`src/rtl/sysid_read_arbiter_pkg.sv`:
```
// Shared types and helpers for the system-ID read arbiter: FSM state
// encoding, default bus widths and the round-robin pick function.
package sysid_arb_pkg;

  // Largest supported master count; grant indices are sized for it.
  localparam int MAX_MASTERS    = 8;
  localparam int IDX_W          = 3;
  localparam int DEFAULT_DATA_W = 32;
  localparam int DEFAULT_ADDR_W = 1;

  typedef enum logic [1:0] {
    IDLE  = 2'd0,
    ISSUE = 2'd1,
    RESP  = 2'd2
  } state_t;

  // Return the first requester strictly after 'last' in cyclic order over
  // n masters. Scanning from the farthest candidate down lets the nearest
  // one overwrite the pick. With no request the result is 'last'.
  function automatic logic [IDX_W-1:0] next_rr(
    input logic [MAX_MASTERS-1:0] req,
    input logic [IDX_W-1:0]       last,
    input int                     n
  );
    logic [IDX_W-1:0] pick;
    logic [IDX_W-1:0] idx;
    pick = last;
    for (int k = MAX_MASTERS; k >= 1; k--) begin
      if (k <= n) begin
        idx = IDX_W'((int'(last) + k) % n);
        if (req[idx]) begin
          pick = idx;
        end
      end
    end
    return pick;
  endfunction

endpackage

```
`src/rtl/sysid_read_arbiter_if.sv`:
```
// Bus bundle for the system-ID read arbiter: the per-master Avalon-MM read
// ports and the single ID-slave port. The arbiter uses the slave modport;
// the masters plus ID slave (or a testbench) use the master modport.
interface sysid_read_arbiter_if
  import sysid_arb_pkg::*;
#(
  parameter int NUM_MASTERS = 2,
  parameter int DATA_W      = DEFAULT_DATA_W,
  parameter int ADDR_W      = DEFAULT_ADDR_W
);

  logic [NUM_MASTERS-1:0]        m_read;
  logic [NUM_MASTERS*ADDR_W-1:0] m_address;
  logic [NUM_MASTERS-1:0]        m_waitrequest;
  logic [NUM_MASTERS*DATA_W-1:0] m_readdata;
  logic [NUM_MASTERS-1:0]        m_readdatavalid;
  logic [ADDR_W-1:0]             s_address;
  logic                          s_chipselect;
  logic [DATA_W-1:0]             s_readdata;

  modport slave (
    input  m_read,
    input  m_address,
    input  s_readdata,
    output m_waitrequest,
    output m_readdata,
    output m_readdatavalid,
    output s_address,
    output s_chipselect
  );

  modport master (
    output m_read,
    output m_address,
    output s_readdata,
    input  m_waitrequest,
    input  m_readdata,
    input  m_readdatavalid,
    input  s_address,
    input  s_chipselect
  );

endinterface

```
`src/rtl/sysid_read_arbiter_rr_arbiter.sv`:
```
// Combinational round-robin picker: given the request vector and the last
// granted index, returns the next master to serve and whether any request
// is pending.
module rr_arbiter
  import sysid_arb_pkg::*;
#(
  parameter int NUM_MASTERS = 2
) (
  input  logic [NUM_MASTERS-1:0] req,
  input  logic [IDX_W-1:0]       last_grant,
  output logic [IDX_W-1:0]       grant,
  output logic                   grant_valid
);

  logic [MAX_MASTERS-1:0] req_ext;

  // Pad the request vector to the fixed width the pick function expects.
  genvar gi;
  generate
    for (gi = 0; gi < MAX_MASTERS; gi++) begin : g_req
      if (gi < NUM_MASTERS) begin : g_used
        assign req_ext[gi] = req[gi];
      end else begin : g_pad
        assign req_ext[gi] = 1'b0;
      end
    end
  endgenerate

  assign grant       = next_rr(req_ext, last_grant, NUM_MASTERS);
  assign grant_valid = |req;

endmodule

```
`src/rtl/sysid_read_arbiter.sv`:
```
// Round-robin read arbiter sharing one zero-latency system-ID slave between
// NUM_MASTERS Avalon-MM read masters. Each access takes an ISSUE cycle
// (waitrequest low to the granted master, slave strobed) followed by a
// RESP cycle (registered data with a one-cycle readdatavalid pulse).
// Optional build macro SYSID_ARB_CACHE_EN adds a small per-address cache so
// repeat reads of an ID word skip the slave strobe with identical timing.
module sysid_read_arbiter
  import sysid_arb_pkg::*;
#(
  parameter int NUM_MASTERS = 2,
  parameter int DATA_W      = DEFAULT_DATA_W,
  parameter int ADDR_W      = DEFAULT_ADDR_W
) (
  input  logic                 clock,
  input  logic                 reset,
  sysid_read_arbiter_if.slave  bus
);

  state_t                        state_reg;
  logic [IDX_W-1:0]              grant_reg;
  logic [IDX_W-1:0]              last_grant_reg;
  logic [ADDR_W-1:0]             s_address_reg;
  logic                          s_chipselect_reg;
  logic [NUM_MASTERS-1:0]        waitreq_reg;
  logic [NUM_MASTERS-1:0]        rdv_reg;
  logic [NUM_MASTERS*DATA_W-1:0] rdata_reg;

  logic [IDX_W-1:0]              pick;
  logic                          pick_valid;
  logic [ADDR_W-1:0]             pick_addr;
  logic                          pick_hit;
  logic [NUM_MASTERS-1:0]        pick_onehot;
  logic [NUM_MASTERS-1:0]        grant_onehot;
  logic [DATA_W-1:0]             issue_data;

  rr_arbiter #(
    .NUM_MASTERS (NUM_MASTERS)
  ) u_rr_arbiter (
    .req         (bus.m_read),
    .last_grant  (last_grant_reg),
    .grant       (pick),
    .grant_valid (pick_valid)
  );

  // One-hot views of the candidate grant and of the grant being served.
  genvar gi;
  generate
    for (gi = 0; gi < NUM_MASTERS; gi++) begin : g_onehot
      assign pick_onehot[gi]  = (pick == IDX_W'(gi));
      assign grant_onehot[gi] = (grant_reg == IDX_W'(gi));
    end
  endgenerate

  // Address of the candidate master, registered into s_address on grant.
  always_comb begin
    pick_addr = '0;
    for (int i = 0; i < NUM_MASTERS; i++) begin
      if (pick == IDX_W'(i)) begin
        pick_addr = bus.m_address[i*ADDR_W +: ADDR_W];
      end
    end
  end

`ifdef SYSID_ARB_CACHE_EN
  localparam int DEPTH = 2 ** ADDR_W;

  logic [DATA_W-1:0] cache_mem [DEPTH];
  logic [DATA_W-1:0] cache_rd_reg;
  logic [DEPTH-1:0]  cache_valid_reg;
  logic              cache_fill;

  // A strobed ISSUE cycle is always a miss, so it refills that entry.
  assign cache_fill = (state_reg == ISSUE) && s_chipselect_reg;

  // Valid bits: cleared on reset, set by each fill.
  always_ff @(posedge clock or posedge reset) begin
    if (reset) begin
      cache_valid_reg <= '0;
    end else if (cache_fill) begin
      cache_valid_reg[s_address_reg] <= 1'b1;
    end
  end

  // Cache array with registered read; the read is launched on the grant
  // edge so the word is ready for the following ISSUE edge.
  always_ff @(posedge clock) begin
    if (cache_fill) begin
      cache_mem[s_address_reg] <= bus.s_readdata;
    end
    cache_rd_reg <= cache_mem[pick_addr];
  end

  assign pick_hit   = cache_valid_reg[pick_addr];
  // chipselect low in ISSUE means the grant was a hit.
  assign issue_data = s_chipselect_reg ? bus.s_readdata : cache_rd_reg;
`else
  assign pick_hit   = 1'b0;
  assign issue_data = bus.s_readdata;
`endif

  // Arbitration FSM; every bus output is driven straight from a register.
  always_ff @(posedge clock or posedge reset) begin
    if (reset) begin
      state_reg        <= IDLE;
      grant_reg        <= '0;
      last_grant_reg   <= IDX_W'(NUM_MASTERS - 1);
      s_address_reg    <= '0;
      s_chipselect_reg <= 1'b0;
      waitreq_reg      <= '1;
      rdv_reg          <= '0;
      rdata_reg        <= '0;
    end else begin
      case (state_reg)
        IDLE, RESP: begin
          rdv_reg <= '0;
          if (pick_valid) begin
            grant_reg        <= pick;
            s_address_reg    <= pick_addr;
            s_chipselect_reg <= !pick_hit;
            waitreq_reg      <= ~pick_onehot;
            state_reg        <= ISSUE;
          end else begin
            state_reg <= IDLE;
          end
        end
        ISSUE: begin
          s_chipselect_reg <= 1'b0;
          waitreq_reg      <= '1;
          rdv_reg          <= grant_onehot;
          last_grant_reg   <= grant_reg;
          for (int i = 0; i < NUM_MASTERS; i++) begin
            if (grant_reg == IDX_W'(i)) begin
              rdata_reg[i*DATA_W +: DATA_W] <= issue_data;
            end
          end
          state_reg <= RESP;
        end
        default: begin
          state_reg <= IDLE;
        end
      endcase
    end
  end

  assign bus.m_waitrequest   = waitreq_reg;
  assign bus.m_readdatavalid = rdv_reg;
  assign bus.m_readdata      = rdata_reg;
  assign bus.s_address       = s_address_reg;
  assign bus.s_chipselect    = s_chipselect_reg;

endmodule

```
`src/flat_wrapper.sv`:
```
// flat-port wrapper written by rule: the top's interface ports become plain ports
module sysid_read_arbiter_flat import sysid_arb_pkg::*;
#(
  parameter int NUM_MASTERS = 2,
  parameter int DATA_W      = DEFAULT_DATA_W,
  parameter int ADDR_W      = DEFAULT_ADDR_W
)
  (clock, reset, bus_m_read, bus_m_address, bus_s_readdata, bus_m_waitrequest, bus_m_readdata, bus_m_readdatavalid, bus_s_address, bus_s_chipselect);
  sysid_read_arbiter_if #(.NUM_MASTERS(NUM_MASTERS), .DATA_W(DATA_W), .ADDR_W(ADDR_W)) bus_i ();
  input  logic clock;
  input  logic reset;
  input wire logic [$bits(bus_i.m_read)-1:0] bus_m_read;
  input wire logic [$bits(bus_i.m_address)-1:0] bus_m_address;
  input wire logic [$bits(bus_i.s_readdata)-1:0] bus_s_readdata;
  output wire logic [$bits(bus_i.m_waitrequest)-1:0] bus_m_waitrequest;
  output wire logic [$bits(bus_i.m_readdata)-1:0] bus_m_readdata;
  output wire logic [$bits(bus_i.m_readdatavalid)-1:0] bus_m_readdatavalid;
  output wire logic [$bits(bus_i.s_address)-1:0] bus_s_address;
  output wire logic [$bits(bus_i.s_chipselect)-1:0] bus_s_chipselect;
  assign bus_i.m_read = bus_m_read;
  assign bus_i.m_address = bus_m_address;
  assign bus_i.s_readdata = bus_s_readdata;
  assign bus_m_waitrequest = bus_i.m_waitrequest;
  assign bus_m_readdata = bus_i.m_readdata;
  assign bus_m_readdatavalid = bus_i.m_readdatavalid;
  assign bus_s_address = bus_i.s_address;
  assign bus_s_chipselect = bus_i.s_chipselect;
  sysid_read_arbiter #(.NUM_MASTERS(NUM_MASTERS), .DATA_W(DATA_W), .ADDR_W(ADDR_W)) u_core (.clock(clock), .reset(reset), .bus(bus_i));
endmodule
```
`config.mk`:
```
export PLATFORM = asap7
export DESIGN_NAME = sysid_read_arbiter_flat
export DESIGN_NICKNAME = d
export VERILOG_FILES = /design/src/rtl/sysid_read_arbiter_pkg.sv /design/src/rtl/sysid_read_arbiter_if.sv /design/src/rtl/sysid_read_arbiter_rr_arbiter.sv /design/src/rtl/sysid_read_arbiter.sv /design/src/flat_wrapper.sv
export SDC_FILE = /design/constraint.sdc
export NUM_CORES = 1
export LEC_CHECK = 0
export BUFFER_PORTS_ARGS = -buffer_cell BUFx3_ASAP7_75t_R
export CORE_MARGIN = 1.5
export CORE_UTILIZATION = 41
export CORNER = TC
export DETAILED_ROUTE_END_ITERATION = 10
export GPL_TIMING_DRIVEN = 0
export PLACE_DENSITY = 0.7
export SLEW_MARGIN = 15
export SYNTH_ARGS = -nofsm -noshare
export SYNTH_HDL_FRONTEND = slang
export SYNTH_SLANG_ARGS = --single-unit
```
`constraint.sdc`:
```
# times in ps, capacitances in fF
create_clock -name clock -period 395 [get_ports clock]
set_clock_uncertainty 20 [all_clocks]
set_input_delay 39.5 -clock clock [delete_from_list [all_inputs] [get_ports clock]]
set_output_delay 39.5 -clock clock [all_outputs]
set_load 0.5 [all_outputs]
```
Word-level counts from Yosys, hierarchy flattened
Index checks and enable logic that the tools add are counted.
Widths: inputs -> output; s select.
{"block": "classes", "n_eq_ne": 5, "n_mux": 15, "reduce_logical": 10, "bitwise": 3, "n_addsub": 2, "n_lt_le_gt_ge": 2}
{"op": "$pmux 2 s2", "count": 3}
{"op": "$lt 3x4->1 const B", "count": 2}
{"op": "$reduce_and 2->1", "count": 4}
{"op": "$eq 3x1->1 const B", "count": 2}
{"op": "$logic_not 3->1", "count": 2}
{"op": "$mux 1", "count": 6}
{"op": "$mux 3", "count": 2}
{"op": "$bmux 1 s2", "count": 2}
{"op": "$reduce_or 2->1", "count": 2}
{"op": "$add 1x1->1 const B", "count": 2}
{"op": "$and 1x1->1 const A", "count": 2}
{"op": "$eq 2x1->1 const B", "count": 1}
{"op": "$eq 2x2->1 const B", "count": 1}
{"op": "$logic_not 2->1", "count": 1}
{"op": "$mux 2", "count": 1}
{"op": "$ne 2x1->1 const B", "count": 1}
{"op": "$not 2->2", "count": 1}
{"op": "$pmux 1 s2", "count": 1}
{"op": "$reduce_bool 2->1", "count": 1}
{"block": "totals", "register_bits": 78, "out_inout_bits": 70, "in_bits": 38, "wordCells": 46}

Longest topological paths before layout
Gate-level depths: netlist of the first run.
{"block": "logic_depth", "ltp_word": 10, "depth_mapped": 6}

Cells and area by module
Synthesis of the first run repeated with hierarchy kept, for this count alone.
{"block": "hier_totals", "cells_unflattened": 359, "area_unflattened_um2": 55.419}
{"module": "sysid_read_arbiter", "area_per_inst_um2": 54.675, "cells_per_inst": 352, "n_inst": 1}
{"module": "rr_arbiter", "area_per_inst_um2": 0.744, "cells_per_inst": 7, "n_inst": 1}

Worst setup path before layout of the first run
OpenSTA, ideal clock, no wires.
{"block": "synth_path", "path_type": "reg-to-reg", "from": "reg u_core.grant_reg[0]", "to": "reg u_core.rdata_reg[32] (netlist: u_core.bus.m_readdata[32])", "required_time_ps": 356.2, "path_slack_ps": 156.1, "path_buffers": 1, "arrival_time_ps": 200.1, "synth_period_minus_slack_ps": 238.9, "path_stages_with_launch": 5, "path_cell_list": "DFFASRHQNx1 -> INVx2 -> AND5x2 -> BUFx6f -> OA21x2"}
{"block": "synth_between", "elab_chain_len": 2}
{"element": "start, declared", "line": "sysid_read_arbiter.sv:20", "text": "logic [IDX_W-1:0] grant_reg;"}
{"element": "start signal, assigned", "line": "sysid_read_arbiter.sv:117", "text": "grant_reg <= pick;"}
{"element": "$eq 3x1->1", "line": "sysid_read_arbiter.sv:132", "text": "if (grant_reg == IDX_W'(i)) begin"}
{"element": "$reduce_and 2->1 (no source line)"}
{"element": "end signal, assigned by index", "line": "sysid_read_arbiter.sv:133", "text": "rdata_reg[i*DATA_W +: DATA_W] <= issue_data;"}
{"element": "end, declared", "line": "sysid_read_arbiter.sv:26", "text": "logic [NUM_MASTERS*DATA_W-1:0] rdata_reg;"}
Every way passes these cells.
A chain may end at the register's enable or synchronous reset.

Worst setup path in the final report of the first run
{"block": "layout_path", "from": "reg u_core.grant_reg[0]", "to": "reg u_core.rdata_reg[57] (netlist: u_core.bus.m_readdata[57])"}
The elaborated chain is that of the path after synthesis.

==> key figures, run 1 <==
Critical path
  – Kind of critical path: register to register
  – Worst EP arrival: 300 ps
  – Reg2Reg Depth: 4
  – CP Launch Point: u_core.grant_reg[0]
  – Setup crit end kind: register
  – Worst R2R Start: u_core.grant_reg[0]
  – Worst Setup Start Kind: register
  – Worst r2r dst: u_core.bus.m_readdata[57]
  – FF-to-FF setup slack: 121 ps
  – Worst-path fanout max: 10
  – Required @ worst endpoint: 421 ps

STA
  – Setup violators final: 0
  – Worst slew pin tran: 69.6 ps
  – Post-layout min period: 274 ps
  – RSZ-0062 raised after global routing: false
  – Final hold violations: 0
  – WHS: 4.32 ps
  – Setup_tns: 0 ps
  – Period Utilization, post-route: 69.3%
  – Max Fclk: 3.65 GHz
  – Max-slew headroom: 78.3%
  – Slew Limit Fails: 0

CTS
  – CTS tree: built
  – H-tree levels: 3
  – CTS Sinks: 76
  – Clock slew at reported path FFs: 23 ps
  – Clk Tree Root Cell: BUFx4
  – Clock Tree Buf Depth: 2
  – Total CTS buffers: 9
  – Number of gates resized after cts: 0
  – Worst skew pair latency: 63 ps

Placement
  – IO buf count: 107
  – Cells after DPL: 605
  – Placed inst area: 68.9 um^2
  – Global placer's final weighted congestion: 0.526
  – Detail Placement HPWL: 1000 um

Finish
  – Synth-to-Final Area Change: 35.1%
  – Share of post-route cells with drive strength above 1: 45.4%
  – Leading cell types in the layout, fill and taps excluded: 110 x BUFx3, 76 x DFFASRHQNx1, 76 x TIEHIx1, 72 x INVx1, 66 x OA21x2
  – Non-Filler Instances: 637
  – Nets: 589
  – # fillers: 685
  – ANT cells: 0
  – Max reg flops: 64
  – Fin area: 71.7 um^2
  – Most common cell after layout, fill and taps aside: BUFx3
  – FF/Latch Area: 28.8 um^2
  – Area of the multi-input gates: 16.8 um^2

Pwr
  – Total power: 979 uW
  – Worst vdd ir: 4250 uV
  – LEAKAGE: 52.8 nW
  – Power Density: 13600 nW/um^2

Die
  – Die X: 14.4 um
  – Core Area: 126 um^2
  – Row cnt: 41
  – Top-Level Pins: 108
  – Die area: 207 um^2
  – Starting density of the core: 42.3%
  – Die Y: 14.4 um

Drt
  – Pre-Repair DR Iteration Count: 2
  – DR DRC count: 0
  – Vias: 4224
  – Wire per inst: 2.11 um
  – DRT antenna net count: 0
  – DRT Wirelength: 1340 um
  – Via density: 6.63
  – Initial drt markers: 107

Global routing
  – M4 Use GR: 3.06%
  – Largest net degree at the start of global routing: 40
  – GRT overflow: 0
  – Most used routing layer: M2
  – First-pass GRT wire length: 2080 um
  – M2 usage: 18.0%
  – Overall Global Routing Usage: 7.92%
  – M3 Use GR: 14.9%
  – Vias in the first global route: 3812

Hold path
  – Hold depth: 3
  – Worst min-delay path endpoint: u_core.bus.m_readdata[29]
  – Hold path start: bus_s_readdata[29]
  – HP Class: input port to register

Yosys
  – Mean post-synth cell area: 0.157 um^2
  – Ys async rst share: 100%
  – Syn Inst Count: 339
  – Synthesis-stage register bit count: 76
  – Top-area cell type share of the netlist area: 54.3%
  – Yosys warns: 1
  – Synth Cell Area: 53.1 um^2
  – Sequential area share after synthesis: 54.3%
  – Netlist cell types: 24
  – Top FF cell, synth: DFFASRHQNx1
  – Area contributors post-synth: DFFASRHQNx1 54%, OR5x1 14%, OA21x2 13%, INVx1 6.0%, BUFx6f 3.6%
  – Leading area contributor after synthesis: DFFASRHQNx1

Outcome
  – Status: finished clean

Run
  – Number of max-cap violations: 0
-- Yosys cell counts (2+ instances only) --
cell type and n:
OA21x2 66, BUFx2 14, OR5x1 64, INVx2 2, BUFx12f 2, INVx1 73, NAND2x1 2, NOR2x1 4
BUFx6f 13, DFFASRHQNx1 76, OA211x2 2, BUFx4f 2, AND5x2 2, AO21x1 5, BUFx3 3
-- critical path: stages, from the launching register on --
cell	delay [ps]
DFFASRHQNx1	88
INVx2	34
AND5x2	59
BUFx6f	28
OA21x2	23
-- power breakdown --
group	internal [mW]	switching, mW	total (mW)
registers	0.370	0.0289	0.399
clock network	0.0683	0.0748	0.143
logic	0.257	0.180	0.437
-- kinds of logic (layout without fill, tap and decap cells) --
family                 after synthesis  after routing  synth area share, %
AO/OA/AOI/OAI                       77             77                 15.1
buffers and inverters              111            252                 14.0
flip-flops                          76             76                 54.3
other                                1             76               0.0824
AND/OR/NAND/NOR                     74             74                 16.6
-- layout make-up --
cell class                      instances  share of cell area, %
Sequential cell                        76                   40.2
Multi-Input combinational cell        151                   23.5
Timing Repair Buffer                  126                   15.8
Buffer                                 34                   5.49
Inverter                               77                   4.88
Tie cell                               76                   4.63
Tap cell                               82                   3.33
Clock buffer                           14                   2.11
Clock inverter                          1                  0.102
-- worst max-delay path by stage --
stage                                              to  slack [ps]  cells after the start
after floorplan           u_core.bus.m_waitrequest[0]          41                      1
after detailed placement    u_core.bus.m_readdata[39]         126                      4
after global routing        u_core.bus.m_readdata[39]         114                      4
after CTS                   u_core.bus.m_readdata[39]         120                      4
final                       u_core.bus.m_readdata[57]         121                      4
after global placement    u_core.bus.m_waitrequest[1]         -49                      2
-- repair_timing --
action,CTS,global route
hold buffers,9,8
setup buffers,0,0
endpoints found under the hold margin,46,9
-- metal layers --
metal	routed length [um]	vias up
M1	-	1536
M2	517	2312
M3	629	307
M4	132	69
M5	63	0
M6	0	0
M7	0	-
-- through the flow --
step	util (%)	setup slack, ps
after global placement	54.3	-49.2
final	57.1	121
after CTS	56.7	120
after global routing	57.1	114
after floorplan	-	41.5
after detailed placement	54.9	126
(Power assumes the default switching activity.)
==> run 2: changes to the inputs <==
Settings changed: PLACE_DENSITY 0.7 to 0.73.
Clock period 395 ps to 250 ps, I/O delays scaled along.
==> run 2 against run 1 <==
Compared with the run above:
- sequential power increased by 58%
- final cell count increased by 4.7%
- largest power group unchanged
- total power increased by 60%
- highest routed layer unchanged
- core utilization increased by 1.7 points
==> key figures, run 2 (synthesized netlist as in run 1, its figures left out) <==
Outcome
  – Status: finished clean

Drt
  – Via density: 6.71 (+1.2%)
  – Initial drt markers: 83 (-22%)
  – DR DRC count: 0 (unchanged)
  – Pre-Repair DR Iteration Count: 4 (+2)
  – DRT antenna net count: 0 (unchanged)
  – DRT Wirelength: 1400 um (+4.4%)
  – Wire per inst: 2.10 um (-0.30%)
  – Vias: 4477 (+6.0%)

Placement
  – Pre-CTS WS: -13.5 ps (-139 ps)
  – Placed inst area: 68.8 um^2 (-0.17%)
  – Global placer's final weighted congestion: 0.537 (+2.2%)
  – IO buf count: 107 (unchanged)
  – Detail Placement HPWL: 1040 um (+3.8%)
  – Cells after DPL: 605 (unchanged)

Global routing
  – Overall Global Routing Usage: 8.25% (+0.33 points)
  – Vias in the first global route: 4221 (+11%)
  – GRT overflow: 0 (unchanged)
  – Largest net degree at the start of global routing: 37 (-7.5%)
  – First-pass GRT wire length: 2210 um (+6.4%)

Die
  – Die area: 207 um^2 (unchanged)
  – Row cnt: 41 (unchanged)
  – Die Y: 14.4 um (unchanged)
  – Top-Level Pins: 108 (unchanged)
  – Die X: 14.4 um (unchanged)
  – Core Area: 126 um^2 (unchanged)
  – Starting density of the core: 42.3% (unchanged)

CTS
  – H-tree levels: 3 (unchanged)
  – Clock Tree Buf Depth: 2 (unchanged)
  – CTS tree: built
  – Clock slew at reported path FFs: 23 ps (about the same)
  – Number of gates resized after cts: 0 (unchanged)
  – Total CTS buffers: 9 (unchanged)
  – Clk Tree Root Cell: BUFx4
  – Worst skew pair latency: 63 ps (about the same)
  – CTS Sinks: 76 (unchanged)

STA
  – Setup WS post-layout: 3.78 ps (-117 ps)
  – Period Utilization, post-route: 98.5% (+29 points)
  – Setup_tns: 0 ps (unchanged)
  – WHS: 5.62 ps (+1.30 ps)
  – Slew Limit Fails: 0 (unchanged)
  – Final hold violations: 0 (unchanged)
  – Worst slew pin tran: 62.8 ps (-6.79 ps)
  – Post-layout min period: 246 ps (-27.7 ps)
  – Setup violators final: 0 (unchanged)
  – Max Fclk: 4.06 GHz (+11%)
  – Max-slew headroom: 80.4% (+2.1 points)
  – RSZ-0062 raised after global routing: false

Hold path
  – Hold path start: bus_s_readdata[0]
  – HP Class: input port to register

Finish
  – Synth-to-Final Area Change: 39.1%
  – Fin area: 73.9 um^2 (+3.0%)
  – # fillers: 655 (-4.4%)
  – Share of post-route cells with drive strength above 1: 48.2% (+2.8 points)
  – FF/Latch Area: 28.8 um^2 (unchanged)
  – Leading cell types in the layout, fill and taps excluded: 112 x BUFx3, 76 x DFFASRHQNx1, 76 x TIEHIx1, 72 x INVx1, 66 x OA21x2
  – Final Core Density: 58.8% (+1.7 points)
  – Most common cell after layout, fill and taps aside: BUFx3
  – Non-Filler Instances: 667 (+4.7%)
  – ANT cells: 0 (unchanged)
  – Area of the multi-input gates: 16.8 um^2 (unchanged)
  – Nets: 619 (+5.1%)
  – Max reg flops: 64 (unchanged)

Critical path
  – Worst Setup Start Kind: register
  – Kind of critical path: register to register
  – Worst R2R Start: u_core.grant_reg[1]
  – Worst EP arrival: 273 ps (-28 ps)
  – Worst-path fanout max: 10 (unchanged)
  – Required @ worst endpoint: 277 ps (-145 ps)
  – Setup crit end kind: register
  – CP Launch Point: u_core.grant_reg[1]

Pwr
  – Power Density: 21200 nW/um^2 (+55%)
  – Switching share of total power: 29.6% (+0.68 points)
  – Reg power frac: 40.3% (-0.4 points)
  – Clk network pwr share: 14.6% (about the same)
  – LEAKAGE: 54.9 nW (+3.9%)
  – Int Power: 1.10 mW (+58%)
  – Combinational Power Share: 45.1% (+0.5 points)
  – Switching pwr: 463 uW (+64%)
  – Worst vdd ir: 5890 uV (+38%)
  – Total power: 1.56 mW (+60%)

Run
  – Number of max-cap violations: 0 (unchanged)
[run 2: changes by cell type in the layout (fill, tap and decap cells not counted), sizes merged]
cell	change
BUF	+28
INV	+2
[run 2: worst max-delay path: stages (launching register included)]
cell and delay (ps):
DFFASRHQNx1 83, NAND2x2 44, BUFx4f 34, OR5x1 25, OA21x2 22
[run 2: layout make-up]
class	instances	share of cell area (%)
flip-flops and latches	76	39.0
multi-input cells	151	22.8
clock inverters	3	0.336
tie cells	76	4.50
inverters	77	4.74
clock buffers	12	1.86
well taps	82	3.24
plain buffers	34	5.33
repair buffers	156	18.2
[run 2: routing by layer]
layer	GRT usage [%]	routed length [um]
M5	2.95	63
M3	16.8	683
M7	0	0
M6	0	0
M2	17.6	474
M4	3.11	180
[run 2: final timing paths]
check | end | slack (ps) | depth (start not counted)
hold reg to reg | u_core.bus.m_readdata[54] | 52 | 2
min in group asynchronous | u_core.bus.m_readdata[26] | 11 | 6
setup / recovery | u_core.bus.m_readdata[15] | 4 | 4
hold / removal | u_core.bus.m_readdata[32] | 6 | 4
setup reg to reg | u_core.bus.m_readdata[15] | 4 | 4
max in group asynchronous | u_core.bus.m_waitrequest[0] | 150 | 6
[run 2: timing repair]
item	in CTS	in global routing
setup buffers	2	0
setup endpoints to repair	33	0
endpoints found under the hold margin	148	0
hold buffers	45	0
[run 2: power by group through the flow]
stage                     Combinational [mW]  Sequential (mW)  Clock [mW]
after floorplan                        0.386            0.637           0
after global routing                   0.743            0.637       0.242
after global placement                 0.682            0.642           0
after detailed placement               0.692            0.644           0
final                                  0.705            0.631       0.228
after CTS                              0.712            0.631       0.231
==> run 3: changes to the inputs <==
Settings changed: PLACE_DENSITY 0.73 to 0.7, TNS_END_PERCENT set to 1.
Clock period 250 ps to 310 ps, I/O delays scaled along.
==> run 3 against run 2 <==
Compared with the run above:
- non-clock buffer count fell by 2
- global-route usage fell by 0.22 points
- count of clock-buffer cells in the layout rose by 2
- cell area fell by 0.26%
- combinational power fell by 20%
- via count fell by 1.9%
- sequential share of layout area rose by 0.10 points
- largest cell class unchanged
- largest power group unchanged
- highest routed layer unchanged
==> key figures, run 3 (synthesized netlist as in run 1, its figures left out) <==
Finish
  – Share of post-route cells with drive strength above 1: 48.0% (-0.18 points)
  – Leading cell types in the layout, fill and taps excluded: 110 x BUFx3, 76 x DFFASRHQNx1, 76 x TIEHIx1, 72 x INVx1, 66 x OA21x2
  – Most common cell after layout, fill and taps aside: BUFx3
  – Max reg flops: 64 (unchanged)
  – Synth-to-Final Area Change: 38.8%
  – Nets: 617 (-0.32%)
  – Final Core Density: 58.7% (-0.15 points)
  – Non-Filler Instances: 665 (-0.30%)
  – ANT cells: 0 (unchanged)
  – Fin area: 73.7 um^2 (-0.26%)

Critical path
  – Worst r2r dst: u_core.bus.m_readdata[41]
  – Worst-path fanout max: 10 (unchanged)
  – FF-to-FF setup slack: 35 ps (+31 ps)
  – Worst EP arrival: 301 ps (+29 ps)
  – Setup crit end kind: register
  – Worst R2R Start: u_core.grant_reg[0]
  – WP buf/inv: 2 (+1)
  – CP delay by family, top: flip-flops
  – Required @ worst endpoint: 336 ps (+60 ps)
  – Critical Path, Cell by Cell: INVx2 -> AND5x2 -> BUFx6f -> OA21x2
  – CP max stage delay: 89 ps (+5 ps)
  – Reg2Reg Depth: 4 (unchanged)
  – Kind of critical path: register to register
  – Worst Setup Start Kind: register
  – Crit-path slowest cell: DFFASRHQNx1

Global routing
  – Vias in the first global route: 4138 (-2.0%)
  – First-pass GRT wire length: 2150 um (-2.7%)
  – Overall Global Routing Usage: 8.03% (-0.22 points)
  – GRT overflow: 0 (unchanged)
  – Largest net degree at the start of global routing: 34 (-8.1%)

CTS
  – CTS tree: built
  – Worst skew pair latency: 62 ps (about the same)
  – Clock slew at reported path FFs: 21 ps (-2 ps)
  – Total CTS buffers: 9 (unchanged)
  – # Post-CTS Setup Buffers: 0 (-2)
  – CTS Sinks: 76 (unchanged)
  – Clk Tree Root Cell: BUFx4
  – H-tree levels: 3 (unchanged)
  – Clock Tree Buf Depth: 2 (unchanged)

STA
  – Final hold violations: 0 (unchanged)
  – WHS: 4.37 ps (-1.25 ps)
  – Worst slew pin tran: 81.2 ps (+18.4 ps)
  – Setup violators final: 0 (unchanged)
  – Setup_tns: 0 ps (unchanged)
  – Max-slew headroom: 74.6% (-5.8 points)
  – Post-layout min period: 275 ps (+29.1 ps)
  – Max Fclk: 3.63 GHz (-11%)
  – RSZ-0062 raised after global routing: false
  – Slew Limit Fails: 0 (unchanged)
  – Period Utilization, post-route: 88.8% (-9.7 points)
  – Setup WS post-layout: 34.7 ps (+30.9 ps)

Pwr
  – Total power: 1.26 mW (-20%)
  – LEAKAGE: 54.5 nW (-0.63%)
  – Power Density: 17100 nW/um^2 (-19%)
  – Worst vdd ir: 4260 uV (-28%)

Drt
  – Pre-Repair DR Iteration Count: 3 (-1)
  – Wire per inst: 2.06 um (-1.7%)
  – DR DRC count: 0 (unchanged)
  – Via density: 6.60 (-1.6%)
  – Vias: 4392 (-1.9%)
  – DRT Wirelength: 1370 um (-2.0%)
  – DRT antenna net count: 0 (unchanged)
  – Initial drt markers: 100 (+20%)

Placement
  – Detail Placement HPWL: 1040 um (-0.23%)
  – Cells after DPL: 605 (unchanged)
  – Placed inst area: 68.7 um^2 (about the same)
  – Pre-CTS WS: 38.8 ps (+52.3 ps)
  – IO buf count: 107 (unchanged)
  – Global placer's final weighted congestion: 0.544 (+1.3%)

Die
  – Starting density of the core: 42.3% (unchanged)
  – Core Area: 126 um^2 (unchanged)
  – Die area: 207 um^2 (unchanged)
  – Top-Level Pins: 108 (unchanged)
  – Row cnt: 41 (unchanged)
  – Die Y: 14.4 um (unchanged)
  – Die X: 14.4 um (unchanged)

Run
  – Number of max-cap violations: 0 (unchanged)

Hold path
  – HP Class: input port to register
  – Worst min-delay path endpoint: u_core.state_reg[0]
  – Hold depth: 4 (unchanged)
  – Hold path start: bus_m_read[1]

Outcome
  – Status: finished clean
[run 3: cell count changes in the layout (fill, tap and decap cells not counted), sizes merged]
cell | previous run | this run
INV | 80 | 78
[run 3: worst max path at each step]
stage / from / end / cells past startpoint
after floorplan: u_core.grant_reg[0] / u_core.bus.m_readdata[32] / 4
after global placement: u_core.grant_reg[0] / u_core.bus.m_readdata[41] / 4
after detailed placement: u_core.grant_reg[0] / u_core.bus.m_readdata[41] / 4
after CTS: u_core.grant_reg[0] / u_core.bus.m_readdata[41] / 4
after global routing: u_core.grant_reg[0] / u_core.bus.m_readdata[41] / 4
final: u_core.grant_reg[0] / u_core.bus.m_readdata[41] / 4
[run 3: worst register-to-register path: stages (launching register included)]
cell	delay [ps]
DFFASRHQNx1	89
INVx2	36
AND5x2	60
BUFx6f	29
OA21x2	26
[run 3: routing by layer]
| metal | up-vias | track usage [%] | wire length [um] |
|---|---|---|---|
| M1 | 1592 | - | - |
| M2 | 2370 | 17.9 | 503 |
| M3 | 356 | 16.2 | 666 |
| M4 | 74 | 2.89 | 143 |
| M5 | 0 | 2.47 | 59 |
| M6 | 0 | 0 | 0 |
| M7 | - | 0 | 0 |
[run 3: report_power, final]
group / internal (mW) / switching [mW]
Sequential: 0.471 / 0.0377
Clock: 0.0919 / 0.0933
Combinational: 0.332 / 0.232
[run 3: timing repair]
item | CTS | global route
hold buffers | 43 | 2
gates resized for setup | 0 | 0
endpoints found under the hold margin | 119 | 3
[run 3: cell type report]
cell class | count | area [um^2]
tap | 82 | 2.39
sequential | 76 | 28.8
multi-input combinational | 151 | 16.8
clock buffer | 14 | 1.59
inverter | 77 | 3.50
tie | 76 | 3.32
fill | 666 | 51.9
clock inverter | 1 | 0.0729
timing repair buffer | 154 | 13.2
buffer | 34 | 3.94
